**config.mk**
```make
export PLATFORM = asap7
export DESIGN_NAME = gpio_in_mmio
export DESIGN_NICKNAME = d
export VERILOG_FILES = /design/src/rtl/gpio_in_mmio.sv
export SDC_FILE = /design/constraint.sdc
export NUM_CORES = 1
export LEC_CHECK = 0
export ABC_AREA = 1
export BUFFER_PORTS_ARGS = -buffer_cell BUFx2_ASAP7_75t_R
export CELL_PAD_IN_SITES_DETAIL_PLACEMENT = 1
export CELL_PAD_IN_SITES_GLOBAL_PLACEMENT = 1
export CORE_ASPECT_RATIO = 0.8
export CORE_MARGIN = 2
export CORE_UTILIZATION = 35
export CORNER = TC
export CTS_CLUSTER_DIAMETER = 8
export DETAILED_ROUTE_END_ITERATION = 10
export MAX_ROUTING_LAYER = M5
export PLACE_DENSITY = 0.63
export SYNTH_ARGS = -nofsm -noshare
export SYNTH_HDL_FRONTEND = slang
export SYNTH_SLANG_ARGS = --single-unit
export TNS_END_PERCENT = 5
```
**constraint.sdc**
```tcl
# times in ps, capacitances in fF
create_clock -name clk -period 576 [get_ports clk]
set_clock_uncertainty 10 [all_clocks]
set_input_delay 115.2 -clock clk [delete_from_list [all_inputs] [get_ports clk]]
set_output_delay 115.2 -clock clk [all_outputs]
set_load 1 [all_outputs]
```
**src/rtl/gpio_in_mmio.sv**
```systemverilog
`default_nettype none
// ============================================================================
//  Module      : gpio_in_mmio
//  Description : Memory-mapped GPIO input block. Synchronises and debounces
//                up to 8 pins, latches rising/falling edges in sticky W1C
//                flags and raises a level interrupt. Reads are registered
//                (1-cycle latency, same timing as the data RAM).
//  Revision    : 1.0 - initial release
// ============================================================================
module gpio_in_mmio #(
  parameter int WIDTH     = 8,
  parameter int DB_CYCLES = 4,
  parameter int PAGE      = 2
) (
  input  logic             clk,
  input  logic             rstn,
  input  logic [31:0]      data_addr,
  input  logic             datamem_rd,
  input  logic [3:0]       datamem_wr,
  input  logic [7:0]       data_wr0,
  output logic [31:0]      data_rd,
  input  logic [WIDTH-1:0] gpio_i,
  output logic             irq_o
);

  localparam int              c_CW       = $clog2(DB_CYCLES + 1);
  localparam logic [c_CW-1:0] c_DB_LAST  = c_CW'(DB_CYCLES - 1);
  localparam logic [21:0]     c_PAGE     = 22'(PAGE);
  localparam logic [1:0]      c_OFF_DATA = 2'd0;
  localparam logic [1:0]      c_OFF_RISE = 2'd1;
  localparam logic [1:0]      c_OFF_FALL = 2'd2;
  localparam logic [1:0]      c_OFF_IEN  = 2'd3;

  logic                       w_sel;
  logic                       w_rd_en;
  logic                       w_wr_en;
  logic [1:0]                 w_off;
  logic [WIDTH-1:0]           w_wdata;

  logic [WIDTH-1:0]           r_sync1;
  logic [WIDTH-1:0]           r_sync2;
  logic [WIDTH-1:0]           r_d;
  logic [WIDTH-1:0][c_CW-1:0] r_cnt;
  logic [WIDTH-1:0]           r_rise;
  logic [WIDTH-1:0]           r_fall;
  logic [WIDTH-1:0]           r_ien;
  logic [31:0]                r_data_rd;

  logic [WIDTH-1:0][c_CW-1:0] w_cnt_nxt;
  logic [WIDTH-1:0]           w_d_nxt;
  logic [WIDTH-1:0]           w_rise_set;
  logic [WIDTH-1:0]           w_fall_set;
  logic [WIDTH-1:0]           w_rise_clr;
  logic [WIDTH-1:0]           w_fall_clr;
  logic [WIDTH-1:0]           w_rd_val;

  // Address bits outside the page/offset decode and the upper byte enables
  // are deliberately ignored (registers alias across the page).
  logic w_unused_bus;
  assign w_unused_bus = ^{data_addr[9:4], data_addr[1:0], datamem_wr[3:1]};

  generate
    if (WIDTH < 8) begin : g_wdata_pad
      logic w_unused_wdata;
      assign w_unused_wdata = ^data_wr0[7:WIDTH];
    end
  endgenerate

  assign w_sel   = (data_addr[31:10] == c_PAGE);
  assign w_off   = data_addr[3:2];
  assign w_rd_en = w_sel & datamem_rd;
  assign w_wr_en = w_sel & datamem_wr[0];
  assign w_wdata = data_wr0[WIDTH-1:0];

  assign w_rise_clr = (w_wr_en && (w_off == c_OFF_RISE)) ? w_wdata : '0;
  assign w_fall_clr = (w_wr_en && (w_off == c_OFF_FALL)) ? w_wdata : '0;

  // Per-pin debounce: accept the synchronised level only after it has
  // differed from the accepted value for DB_CYCLES consecutive cycles.
  always_comb begin
    w_cnt_nxt  = r_cnt;
    w_d_nxt    = r_d;
    w_rise_set = '0;
    w_fall_set = '0;
    for (int i = 0; i < WIDTH; i++) begin
      if (r_sync2[i] == r_d[i]) begin
        w_cnt_nxt[i] = '0;
      end else if (r_cnt[i] == c_DB_LAST) begin
        w_d_nxt[i]    = r_sync2[i];
        w_cnt_nxt[i]  = '0;
        w_rise_set[i] = r_sync2[i];
        w_fall_set[i] = ~r_sync2[i];
      end else begin
        w_cnt_nxt[i] = r_cnt[i] + c_CW'(1);
      end
    end
  end

  // Register read mux; uses current (pre-write) register values.
  always_comb begin
    w_rd_val = '0;
    case (w_off)
      c_OFF_DATA: w_rd_val = r_d;
      c_OFF_RISE: w_rd_val = r_rise;
      c_OFF_FALL: w_rd_val = r_fall;
      c_OFF_IEN:  w_rd_val = r_ien;
      default:    w_rd_val = '0;
    endcase
  end

  // Two-flop synchroniser on the asynchronous pins.
  always_ff @(posedge clk or negedge rstn) begin
    if (!rstn) begin
      r_sync1 <= '0;
      r_sync2 <= '0;
    end else begin
      r_sync1 <= gpio_i;
      r_sync2 <= r_sync1;
    end
  end

  // Debounce state: accepted value and per-pin run-length counters.
  always_ff @(posedge clk or negedge rstn) begin
    if (!rstn) begin
      r_d   <= '0;
      r_cnt <= '0;
    end else begin
      r_d   <= w_d_nxt;
      r_cnt <= w_cnt_nxt;
    end
  end

  // Sticky edge flags (a new edge beats a same-cycle clear) and IEN.
  always_ff @(posedge clk or negedge rstn) begin
    if (!rstn) begin
      r_rise <= '0;
      r_fall <= '0;
      r_ien  <= '0;
    end else begin
      r_rise <= (r_rise & ~w_rise_clr) | w_rise_set;
      r_fall <= (r_fall & ~w_fall_clr) | w_fall_set;
      if (w_wr_en && (w_off == c_OFF_IEN)) begin
        r_ien <= w_wdata;
      end
    end
  end

  // Registered read data; returns zero when this block is not being read.
  always_ff @(posedge clk or negedge rstn) begin
    if (!rstn) begin
      r_data_rd <= '0;
    end else if (w_rd_en) begin
      r_data_rd <= {{(32-WIDTH){1'b0}}, w_rd_val};
    end else begin
      r_data_rd <= '0;
    end
  end

  assign data_rd = r_data_rd;
  assign irq_o   = |((r_rise | r_fall) & r_ien);

endmodule
`default_nettype wire

```
Word level (Yosys, flattened, before mapping) --
Index checks and enable logic that the tools add are counted.
Storage, ports and cells: register bits 104, input bits 55, word-level logic and storage cells 141
Cells by class: add/subtract/negate cells 8, equality and inequality tests 20, muxes and demuxes 52, bitwise operators 26, reduce and logical (&&, ||, !) cells 13
Operators with widths (number):
- $mux W3 | 16
- $mux W1 | 32
- $pmux W8 S4 | 1
- $add A3 B1 Y3 const B | 8
- $and A8 B8 Y8 | 3
- $eq A3 B2 Y1 const B | 8
- $mux W8 | 3
- $or A8 B8 Y8 | 3
- $eq A22 B2 Y1 const B | 1
- $not A1 Y1 | 16
- $not A8 Y8 | 2
- $reduce_and A2 Y1 | 8
- $eq A1 B1 Y1 | 8
- $reduce_or A8 Y1 | 1
- $eq A2 B2 Y1 const B | 2
- $logic_and A1 B1 Y1 | 3
- $and A1 B1 Y1 | 2
- $eq A2 B1 Y1 const B | 1
- $logic_not A2 Y1 | 1

Longest topological paths before layout --
Gate-level depths: netlist (run 1).
word-level depth 7, depth in mapped cells 9, gate-level depth less buffers 8

Least setup slack after synthesis (run 1) --
Ideal clock, no wire load.
path type in2reg, start point in data_addr[17], end point reg r_fall[0], library setup time 28.6 ps, arrival time 260.4 ps, required time 537.4 ps, setup slack 276.9 ps, cell stages on the path 9, buffers on the path 1, cells stage by stage INVx2 NAND2x2 NOR2x2 NAND2x2 NOR2x2 NAND3x2 BUFx12f NOR3x1 OAI21x1
On the way: word-level cells in the longest chain between the ends 7
Ends and longest elaborated chain:
- from (decl) | RTL line 17 | input logic [31:0] data_addr,
- $eq A22 B2 Y1 | RTL line 69 | assign w_sel = (data_addr[31:10] == c_PAGE);
- $and A1 B1 Y1 | RTL line 72 | assign w_wr_en = w_sel & datamem_wr[0];
- $logic_and A1 B1 Y1 | RTL line 76 | assign w_fall_clr = (w_wr_en && (w_off == c_OFF_FALL)) ? w_wdata : '0;
- $mux W8 | RTL line 76
- $not A8 Y8 | RTL line 141 | r_fall <= (r_fall & ~w_fall_clr) | w_fall_set;
- $and A8 B8 Y8 | RTL line 141
- $or A8 B8 Y8 | RTL line 141
- to (signal assigned) | RTL line 141
- to (decl) | RTL line 45 | logic [WIDTH-1:0] r_fall;
Every way passes these cells. A chain may end at the register's enable or synchronous reset.

Final worst setup path (run 1) --
start point reg r_rise[7], end point out irq_o
On the way: word-level cells in the longest chain between the ends 3
Ends and longest elaborated chain:
- from (decl) | RTL line 44 | logic [WIDTH-1:0] r_rise;
- from (signal assigned) | RTL line 140 | r_rise <= (r_rise & ~w_rise_clr) | w_rise_set;
- $or A8 B8 Y8 | RTL line 160 | assign irq_o = |((r_rise | r_fall) & r_ien);
- $and A8 B8 Y8 | RTL line 160
- $reduce_or A8 Y1 | RTL line 160
- to (decl) | RTL line 23 | output logic irq_o
Every way passes these cells.

==> results of run 1 <==
[power groups by stage]
stage          logic [mW]  clock network (mW)  registers (mW)
5_1_grt             0.118               0.121           0.185
2_1_floorplan      0.0959                   0           0.184
3_5_place_dp        0.111                   0           0.187
6_report            0.111               0.113           0.183
3_3_place_gp        0.109                   0           0.186
4_1_cts             0.112               0.116           0.183
[synth_stat cells, drive strengths merged]
| cell type | count | share of area |
|---|---|---|
| INV | 102 | 0.074 |
| DFFASRHQN | 80 | 0.49 |
| NOR2 | 44 | 0.068 |
| BUF | 28 | 0.042 |
| OAI21 | 24 | 0.045 |
| OR3 | 24 | 0.034 |
| NAND2 | 22 | 0.041 |
| NOR3 | 16 | 0.041 |
| AO21 | 14 | 0.020 |
| OA21 | 13 | 0.021 |
| NAND3 | 12 | 0.037 |
| AOI21 | 9 | 0.017 |
| XNOR2 | 8 | 0.021 |
| AND3 | 7 | 0.0099 |
| AO22 | 6 | 0.013 |
| AND2 | 5 | 0.0080 |
| OA211 | 3 | 0.0056 |
| AO221 | 2 | 0.0047 |
| OR2 | 2 | 0.0028 |
| AND4 | 1 | 0.0019 |
| OR4 | 1 | 0.0016 |
| TIEHI | 1 | 0.00071 |
| TIELO | 1 | 0.00071 |
[final cells by class]
class                   count  area, µm²  area share
inverters                 102      4.578     0.06328
well taps                  86      2.508     0.03466
flip-flops and latches     80      30.33      0.4192
clock buffers              12      1.473     0.02035
multi-input cells         213      24.36      0.3368
repair buffers             53      3.937     0.05441
tie cells                 104      4.549     0.06288
clock inverters             4     0.6124    0.008464
[path summary, 6_finish.rpt]
kind	cells past startpoint	endpoint
min in group asynchronous	2	r_cnt[18]
setup reg to reg	5	r_rise[3]
setup / recovery	5	irq_o
hold / removal	1	r_sync2[0]
max in group asynchronous	2	r_rise[4]
hold reg to reg	1	r_sync2[0]
[layer usage]
metal	global-route usage	part of all wire	wire length, µm
M2	0.1084	0.43	512
M3	0.09343	0.45	535
M5	0.02213	0.059	71
M6	-	0	0
M7	-	0	0
M4	0.02164	0.063	75
[critical path, delay by kind of cell (launching register included)]
family,cells,cell delay (ps)
buffers and inverters,2,38
AO/OA/AOI/OAI,1,27
AND/OR/NAND/NOR,2,63
flip-flops,1,67
[per-stage QoR]
stage          hold WS, ps  instance area [µm²]
5_1_grt              28.60                72.35
4_1_cts              32.28                72.35
2_1_floorplan        36.63                66.43
3_5_place_dp         37.27                70.26
6_report             34.42                72.35
3_3_place_gp         36.91                70.26
[state kept, by name, indices dropped and copies added, names as in the netlist]
register / flops
data_rd: 8
r_cnt: 24
r_d: 8
r_fall: 8
r_ien: 8
r_rise: 8
r_sync1: 8
r_sync2: 8
[cells by family (layout without fill, tap and decap cells)]
group / Yosys count / in the layout / share of synthesized area
xor gates and xnor gates: 8 / 8 / 0.02071
AOI/OAI and AO/OA: 71 / 71 / 0.1264
DFF: 80 / 80 / 0.4894
and+or+nand+nor: 134 / 134 / 0.2461
buffers and inverters: 130 / 171 / 0.1160
other: 2 / 104 / 0.001412
==> out/results.tsv, run 1 <==
metric	value	unit
run_status	completed	
p_sw_frac	0.3605	
cts_buffers	9	
start_util	0.3607	
area.growth.synth_to_final	16.75	%
slowest_delay	67	ps
first_pass_iters	4	
nFillCells	1098	
via_count	3750	
final_common_cell	INVx1	
maxSlewViolCount	0	
grt_pass1_vias	3786	
grt_start_max_net_pins	81	
fin_setup_tns	0	ps
path_class	reg2out	
syn_area	61.97	µm²
drive_gt1_frac	0.2218	
clock.fmax	2591	MHz
cts_resized	0	
worstPathRequired	451	ps
layout.cells.non_filler	654	
wl	1194	µm
fin_nets	618	
clockBufferDepth	2	
fin_ws	190.0	ps
grt_setup_unrepaired	no	
layout_common_cells	97 x INVx1, 80 x DFFASRHQNx1, 80 x TIEHIx1	
power_frac_comb	0.273	
vdd_drop_max	0.001799	V
placed_cells	638	
min_path_type	reg2reg	
fp.dieW	18.88	µm
synth-seq-cells	80	
core-area	171.8	µm²
cts.sinks	80	
dp_hpwl	907	µm
cts_tree	built	
overflow	0	
p_int	259.7	µW
io_pins	88	
cts_hold_buf	0	
min_from	r_sync1[0]	
gp_congestion	0.5970	
pwr-share-clk	0.277	
pwr-share-seq	0.450	
start_kind	register	
utilization	0.4212	
switching_power	146.5	µW
power	406.3	µW
period_share	0.6701	
end_kind	output port	
maxSlewHeadroom	0.3724	
crit_fanout	2	
crit_slowest_cell	DFFASRHQNx1	
portBuffers	52	
diodes	0	
drt_iter0_markers	73	
cts_root_buffer	BUFx4	
worstPathArrival	261	ps
viasPerCell	5.734	
finalHoldViolCount	0	
grt.total_usage	0.06506	
setup_viol	0	
clk_pin_slew_worst_paths	25	ps
clk_latency	66	ps
syn_avg_cell_area	0.1458	µm²
cts_setup_buffers	0	
ys_seq_area_frac	0.4894	
rows	43	
die_y	15.90	µm
timing.rr.start	r_cnt[9]	
synth_cell_types	30	
max-cap-violations	0	
ant_nets	0	
r2r_slack	363	ps
wl_per_cell	1.826	µm
crit_chain	INVx1 > OA21x2 > OR3x1 > OR4x1 > BUFx2	
post-route-drc-count	0	
min_period	386.0	ps
yosys_warnings	1	
syn_inst	425	
worst_slew_pin_slew	200.8	ps
critPathLaunch	r_rise[7]	
p_leak	44.90	nW
power_density	5615	mW/mm²
grt_pass1_wl	1885	µm
htreeDepth	3	
place_ws	219.7	ps
die_area	300.1	µm²
Power figures use the tool's default switching activity.
==> inputs of run 2 (changes only) <==
- clock period: 576 -> 360 ps (I/O delays scaled with it)
==> run 2 against run 1 <==
  * Core utilization is 0.42 points higher
  * Clock power rose by 47%
  * Power increased by 57%
  * Cell area rose by 1.0%
  * Routed wire length did not move
  * Via count increased by 1.4%
  * First-iteration DRC count is 26% higher
  * Critical endpoint unchanged
  * Largest cell class unchanged
==> out/results.tsv, run 2 (synthesized netlist as in run 1, its figures left out) <==
metric	value	unit
clk_latency	67	ps
r2r_slack	146	ps
nFillCells	1096	
ff_latch_area	30.33	µm²
power_density	8750	mW/mm²
cts_tree	built	
clk_pin_slew_worst_paths	29	ps
p_int	402.7	µW
core-area	171.8	µm²
p_leak	45.61	nW
power_frac_comb	0.283	
fin_nets	630	
multi_input_area	24.36	µm²
final_area	73.08	µm²
start_util	0.3607	
timing.rr.start	r_cnt[9]	
drive_gt1_frac	0.2379	
cts.sinks	80	
run_status	completed	
cts_resized	0	
worst_r2r_endpoint	r_fall[3]	
min_path_type	in2reg	
grt_start_max_net_pins	81	
worst_slew_pin_slew	155.1	ps
viasPerCell	5.712	
pwr-share-clk	0.260	
holdPathStages	2	
worstPathArrival	263	ps
end_kind	output port	
worstPathRequired	278	ps
area.growth.synth_to_final	17.93	%
min_period	345.4	ps
clockBufferDepth	2	
die_y	15.90	µm
largest_reg_flops	24	
first_pass_iters	3	
cts_buffers	9	
hold_end	r_sync1[1]	
max-cap-violations	0	
final_common_cell	INVx1	
grt_pass1_wl	1910	µm
switching_power	236.7	µW
portBuffers	52	
wl_per_cell	1.793	µm
pwr-share-seq	0.458	
grt_setup_unrepaired	no	
vdd_drop_max	0.002845	V
largest_register	r_cnt	
finalHoldViolCount	0	
wl	1194	µm
r2r_cells	5	
overflow	0	
gp_congestion	0.5963	
die_area	300.1	µm²
htreeDepth	3	
diodes	0	
maxSlewHeadroom	0.5154	
placed_area	70.61	µm²
cts_setup_buffers	0	
period_share	0.9595	
grt.total_usage	0.06483	
dp_hpwl	922.6	µm
crit_fanout	2	
grt_pass1_vias	3797	
cts_root_buffer	BUFx4	
p_sw_frac	0.3701	
min_from	gpio_i[1]	
rows	43	
setup_viol	0	
drt_iter0_markers	92	
clock.fmax	2895	MHz
maxSlewViolCount	0	
fin_setup_tns	0	ps
start_kind	register	
via_count	3804	
ant_nets	0	
fp.dieW	18.88	µm
io_pins	88	
post-route-drc-count	0	
layout_common_cells	97 x INVx1, 80 x DFFASRHQNx1, 80 x TIEHIx1	
path_class	reg2out	
-- run 2: cell count changes in the layout (fill, tap and decap cells not counted), sizes merged --
cell  previous run  this run
BUF             65        76
INV            105       106
-- run 2: how the worst max path moves through the flow --
stage | startpoint | to | slack (ps) | depth (start not counted)
after CTS | r_rise[4] | irq_o | 9 | 5
after global routing | r_rise[4] | irq_o | 1 | 5
after global placement | data_addr[17] | r_rise[4] | 56 | 9
after detailed placement | data_addr[17] | r_rise[4] | 54 | 9
final | r_rise[4] | irq_o | 15 | 5
after floorplan | data_addr[17] | r_fall[0] | 104 | 9
-- run 2: what timing repair did --
item / 4_1_cts / 5_1_grt
hold buffers: 8 / 0
endpoints found under the hold margin: 8 / 0
setup endpoints to repair: 0 / 0
-- run 2: metrics by stage --
step | total power [mW] | utilization | instances | worst slack [ps] | hold WS, ps
2_1_floorplan | 0.4478 | - | 527 | 104.1 | 36.63
3_3_place_gp | 0.4729 | 0.4111 | 642 | 56.39 | 36.94
3_5_place_dp | 0.4787 | 0.4111 | 642 | 54.19 | 37.22
4_1_cts | 0.6451 | 0.4254 | 666 | 9.270 | 6.375
5_1_grt | 0.6669 | 0.4254 | 666 | 1.440 | 2.456
6_report | 0.6394 | 0.4254 | 666 | 14.57 | 7.783
-- run 2: area by class of cell --
cell class,instances,share of cell area
sequential,80,0.4150
tap,86,0.03432
multi-input combinational,213,0.3334
inverter,102,0.06265
tie,104,0.06225
clock buffer,11,0.01636
timing repair buffer,65,0.06664
clock inverter,5,0.009377
-- run 2: layer usage --
layer  routed length (µm)  share of wire  track usage  vias up
M7                      0              0            -        -
M6                      0              0            -        0
M5                     65          0.054      0.01913        0
M4                     80          0.067      0.02202       53
M3                    533           0.45      0.09384      138
M2                    515           0.43       0.1092     2126
M1                      -              -            -     1487
-- run 2: power groups by stage --
stage               registers, mW  logic [mW]  clock network (mW)
floorplan                   0.294       0.153                   0
global placement            0.297       0.176                   0
detailed placement          0.300       0.179                   0
CTS                         0.293       0.181               0.171
global route                0.296       0.192               0.179
finish                      0.293       0.181               0.166
-- run 2: worst max-delay path: stages, from the launching register on --
cell	delay [ps]
DFFASRHQNx1	68
INVx1	17
OA21x2	27
OR3x1	27
OR4x1	36
BUFx2	22
==> inputs of run 3 (changes only) <==
- ABC_AREA: 1 -> unset
- PLACE_DENSITY: 0.63 -> 0.64
==> run 3 against run 2 <==
  * Sequential power up 5%
  * Largest cell class unchanged
  * Largest power group unchanged
  * Clock-buffer cell count up 3
  * First-iteration DRC count down 12%
  * Core utilization up 1.2 points
  * Non-clock buffer count up 7
==> out/results.tsv, run 3 <==
metric	value	unit
rows	41	
syn_area	56.60	µm²
overflow	0	
cts_resized	0	
drive_gt1_frac	0.3283	
crit_fanout	4	
grt_use_m3	0.09732	
pwr-share-seq	0.455	
synth_compound_area_frac	0.1649	
via_count	3876	
crit_chain	AO21x1 > AND4x1 > AND5x1 > INVx1 > BUFx2	
synth.most_common_cell	DFFASRHQNx1	
grt_pass1_vias	3671	
path_class	reg2out	
cts_tree	built	
finalHoldViolCount	0	
grt_pass1_wl	1834	µm
run_status	completed	
maxSlewViolCount	0	
fin_ws	15.90	ps
min_path_type	in2reg	
crit_slowest_cell	DFFASRHQNx1	
die_area	280.1	µm²
switching_power	210.9	µW
p_leak	45.36	nW
diodes	0	
cts.sinks	80	
worst_slew_pin_slew	141.7	ps
fin_setup_tns	0	ps
start_kind	register	
clockBufferDepth	2	
first_pass_iters	4	
io_pins	88	
yosys.area.top_type	DFFASRHQNx1	
gp_congestion	0.5747	
syn_avg_cell_area	0.1501	µm²
maxSlewHeadroom	0.5571	
final_area	68.48	µm²
cts_root_buffer	BUFx4	
clk_pin_slew_worst_paths	24	ps
fin_nets	584	
die_y	15.37	µm
busiest_layer	M2	
start_util	0.3614	
largest_register	r_cnt	
synth_ff_type	DFFASRHQNx1	
netlist_top_cells_area	DFFASRHQNx1 54%, INVx1 5.3%, OA211x2 4.9%	
power_frac_comb	0.273	
layout_common_cells	80 x DFFASRHQNx1, 80 x TIEHIx1, 69 x INVx1	
grt_start_max_net_pins	31	
largest_reg_flops	24	
max-cap-violations	0	
fp.dieW	18.22	µm
end_kind	output port	
clk_latency	65	ps
synthTopCellsByCount	80 x DFFASRHQNx1, 69 x INVx1, 31 x BUFx2	
ys_seq_area_frac	0.5358	
placed_area	65.54	µm²
place_ws	38.17	ps
viasPerCell	6.302	
slowest_delay	75	ps
syn_inst	377	
pwr-share-clk	0.272	
grt.total_usage	0.06792	
wl	1191	µm
core-area	156.6	µm²
worstPathArrival	262	ps
synthAdderAreaFrac	0	
synthArstFlopShare	1.000	
yosys_warnings	1	
dp_hpwl	890.2	µm
hold_slack	12.18	ps
clock.fmax	2906	MHz
yosysTopAreaCellShare	0.5358	
grt_setup_unrepaired	no	
portBuffers	52	
power_density	9897	mW/mm²
post-route-drc-count	0	
cts_buffers	9	
vdd_drop_max	0.002733	V
area.growth.synth_to_final	20.99	%
synth-seq-cells	80	
grt_use_m4	0.02444	
period_share	0.9558	
p_sw_frac	0.3111	
use_m2	0.1082	
worstPathRequired	278	ps
wl_per_cell	1.937	µm
ant_nets	0	
p_int	466.9	µW
yosys.area_share.simple	0.1561	
drt_iter0_markers	81	
synth_comb_area_leader	compound AO/OA/AOI/OAI gates	
min_period	344.1	ps
setup_viol	0	
htreeDepth	3	
synth_xor_area_frac	0.04534	
synth_cell_types	21	
[run 3: cell count changes after synthesis, moves of 12 or more]
cell,delta
AND2x2,+12
OA211x2,+21
OR4x1,+13
NOR2x1,-38
NAND2x1,+14
OR5x1,+20
XOR2x2,+16
OR3x1,-15
NOR3x1,-14
INVx1,-28
[run 3: path summary, 6_finish.rpt]
| path | start | endpoint | slack (ps) | depth (start not counted) |
|---|---|---|---|---|
| min in group asynchronous | rstn | r_cnt[17] | 16 | 1 |
| worst max-delay path | r_rise[4] | irq_o | 16 | 5 |
| worst min register to register | r_sync1[4] | r_sync2[4] | 34 | 1 |
| max in group asynchronous | rstn | r_d[4] | 228 | 2 |
| worst min-delay path | gpio_i[2] | r_sync1[2] | 12 | 2 |
| worst max register to register | r_sync2[6] | r_fall[6] | 165 | 4 |
[run 3: power by group through the flow]
stage          sequential, mW  combinational (mW)  clock, mW
3_5_place_dp            0.315               0.183          0
4_1_cts                 0.309               0.185      0.189
3_3_place_gp            0.313               0.180          0
6_report                0.308               0.185      0.185
2_1_floorplan           0.307               0.161          0
5_1_grt                 0.313               0.195      0.196
[run 3: per-layer routing]
metal	part of all wire	wire length (µm)
M7	0	0
M6	0	0
M5	0.086	102
M4	0.076	91
M3	0.46	548
M2	0.38	448
[run 3: area by class of cell]
type,instances,area [µm²]
Clock inverter,1,0.07290
Tie cell,104,4.549
Timing Repair Buffer,72,5.540
Sequential cell,80,30.33
Inverter,69,3.018
Multi-Input combinational cell,193,20.73
Tap cell,82,2.391
Clock buffer,14,1.852
Fill cell,1005,88.14
[run 3: kinds of logic after synthesis]
| group | Yosys count |
|---|---|
| AO/OA/AOI/OAI | 88 |
| other | 2 |
| flip-flops | 80 |
| XOR/XNOR | 16 |
| buffers and inverters | 102 |
| AND/OR/NAND/NOR | 89 |
[run 3: stage by stage]
| step | util | power [mW] | std cells |
|---|---|---|---|
| floorplan | - | 0.4682 | 479 |
| global placement | 0.4185 | 0.4931 | 587 |
| detailed placement | 0.4185 | 0.4980 | 587 |
| CTS | 0.4345 | 0.6833 | 610 |
| global route | 0.4373 | 0.7038 | 615 |
| finish | 0.4373 | 0.6778 | 615 |
[run 3: what timing repair did]
action                                  CTS  global route
endpoints found under the setup margin    0             1
hold buffers                              8             0
endpoints found under the hold margin     8             0
setup buffers                             0             5
[run 3: worst max-delay path, delay by kind of cell, from the launching register on]
family	cells	cell delay, ps
flops	1	75
buf+inv	2	29
simple gates	2	68
compound gates	1	26
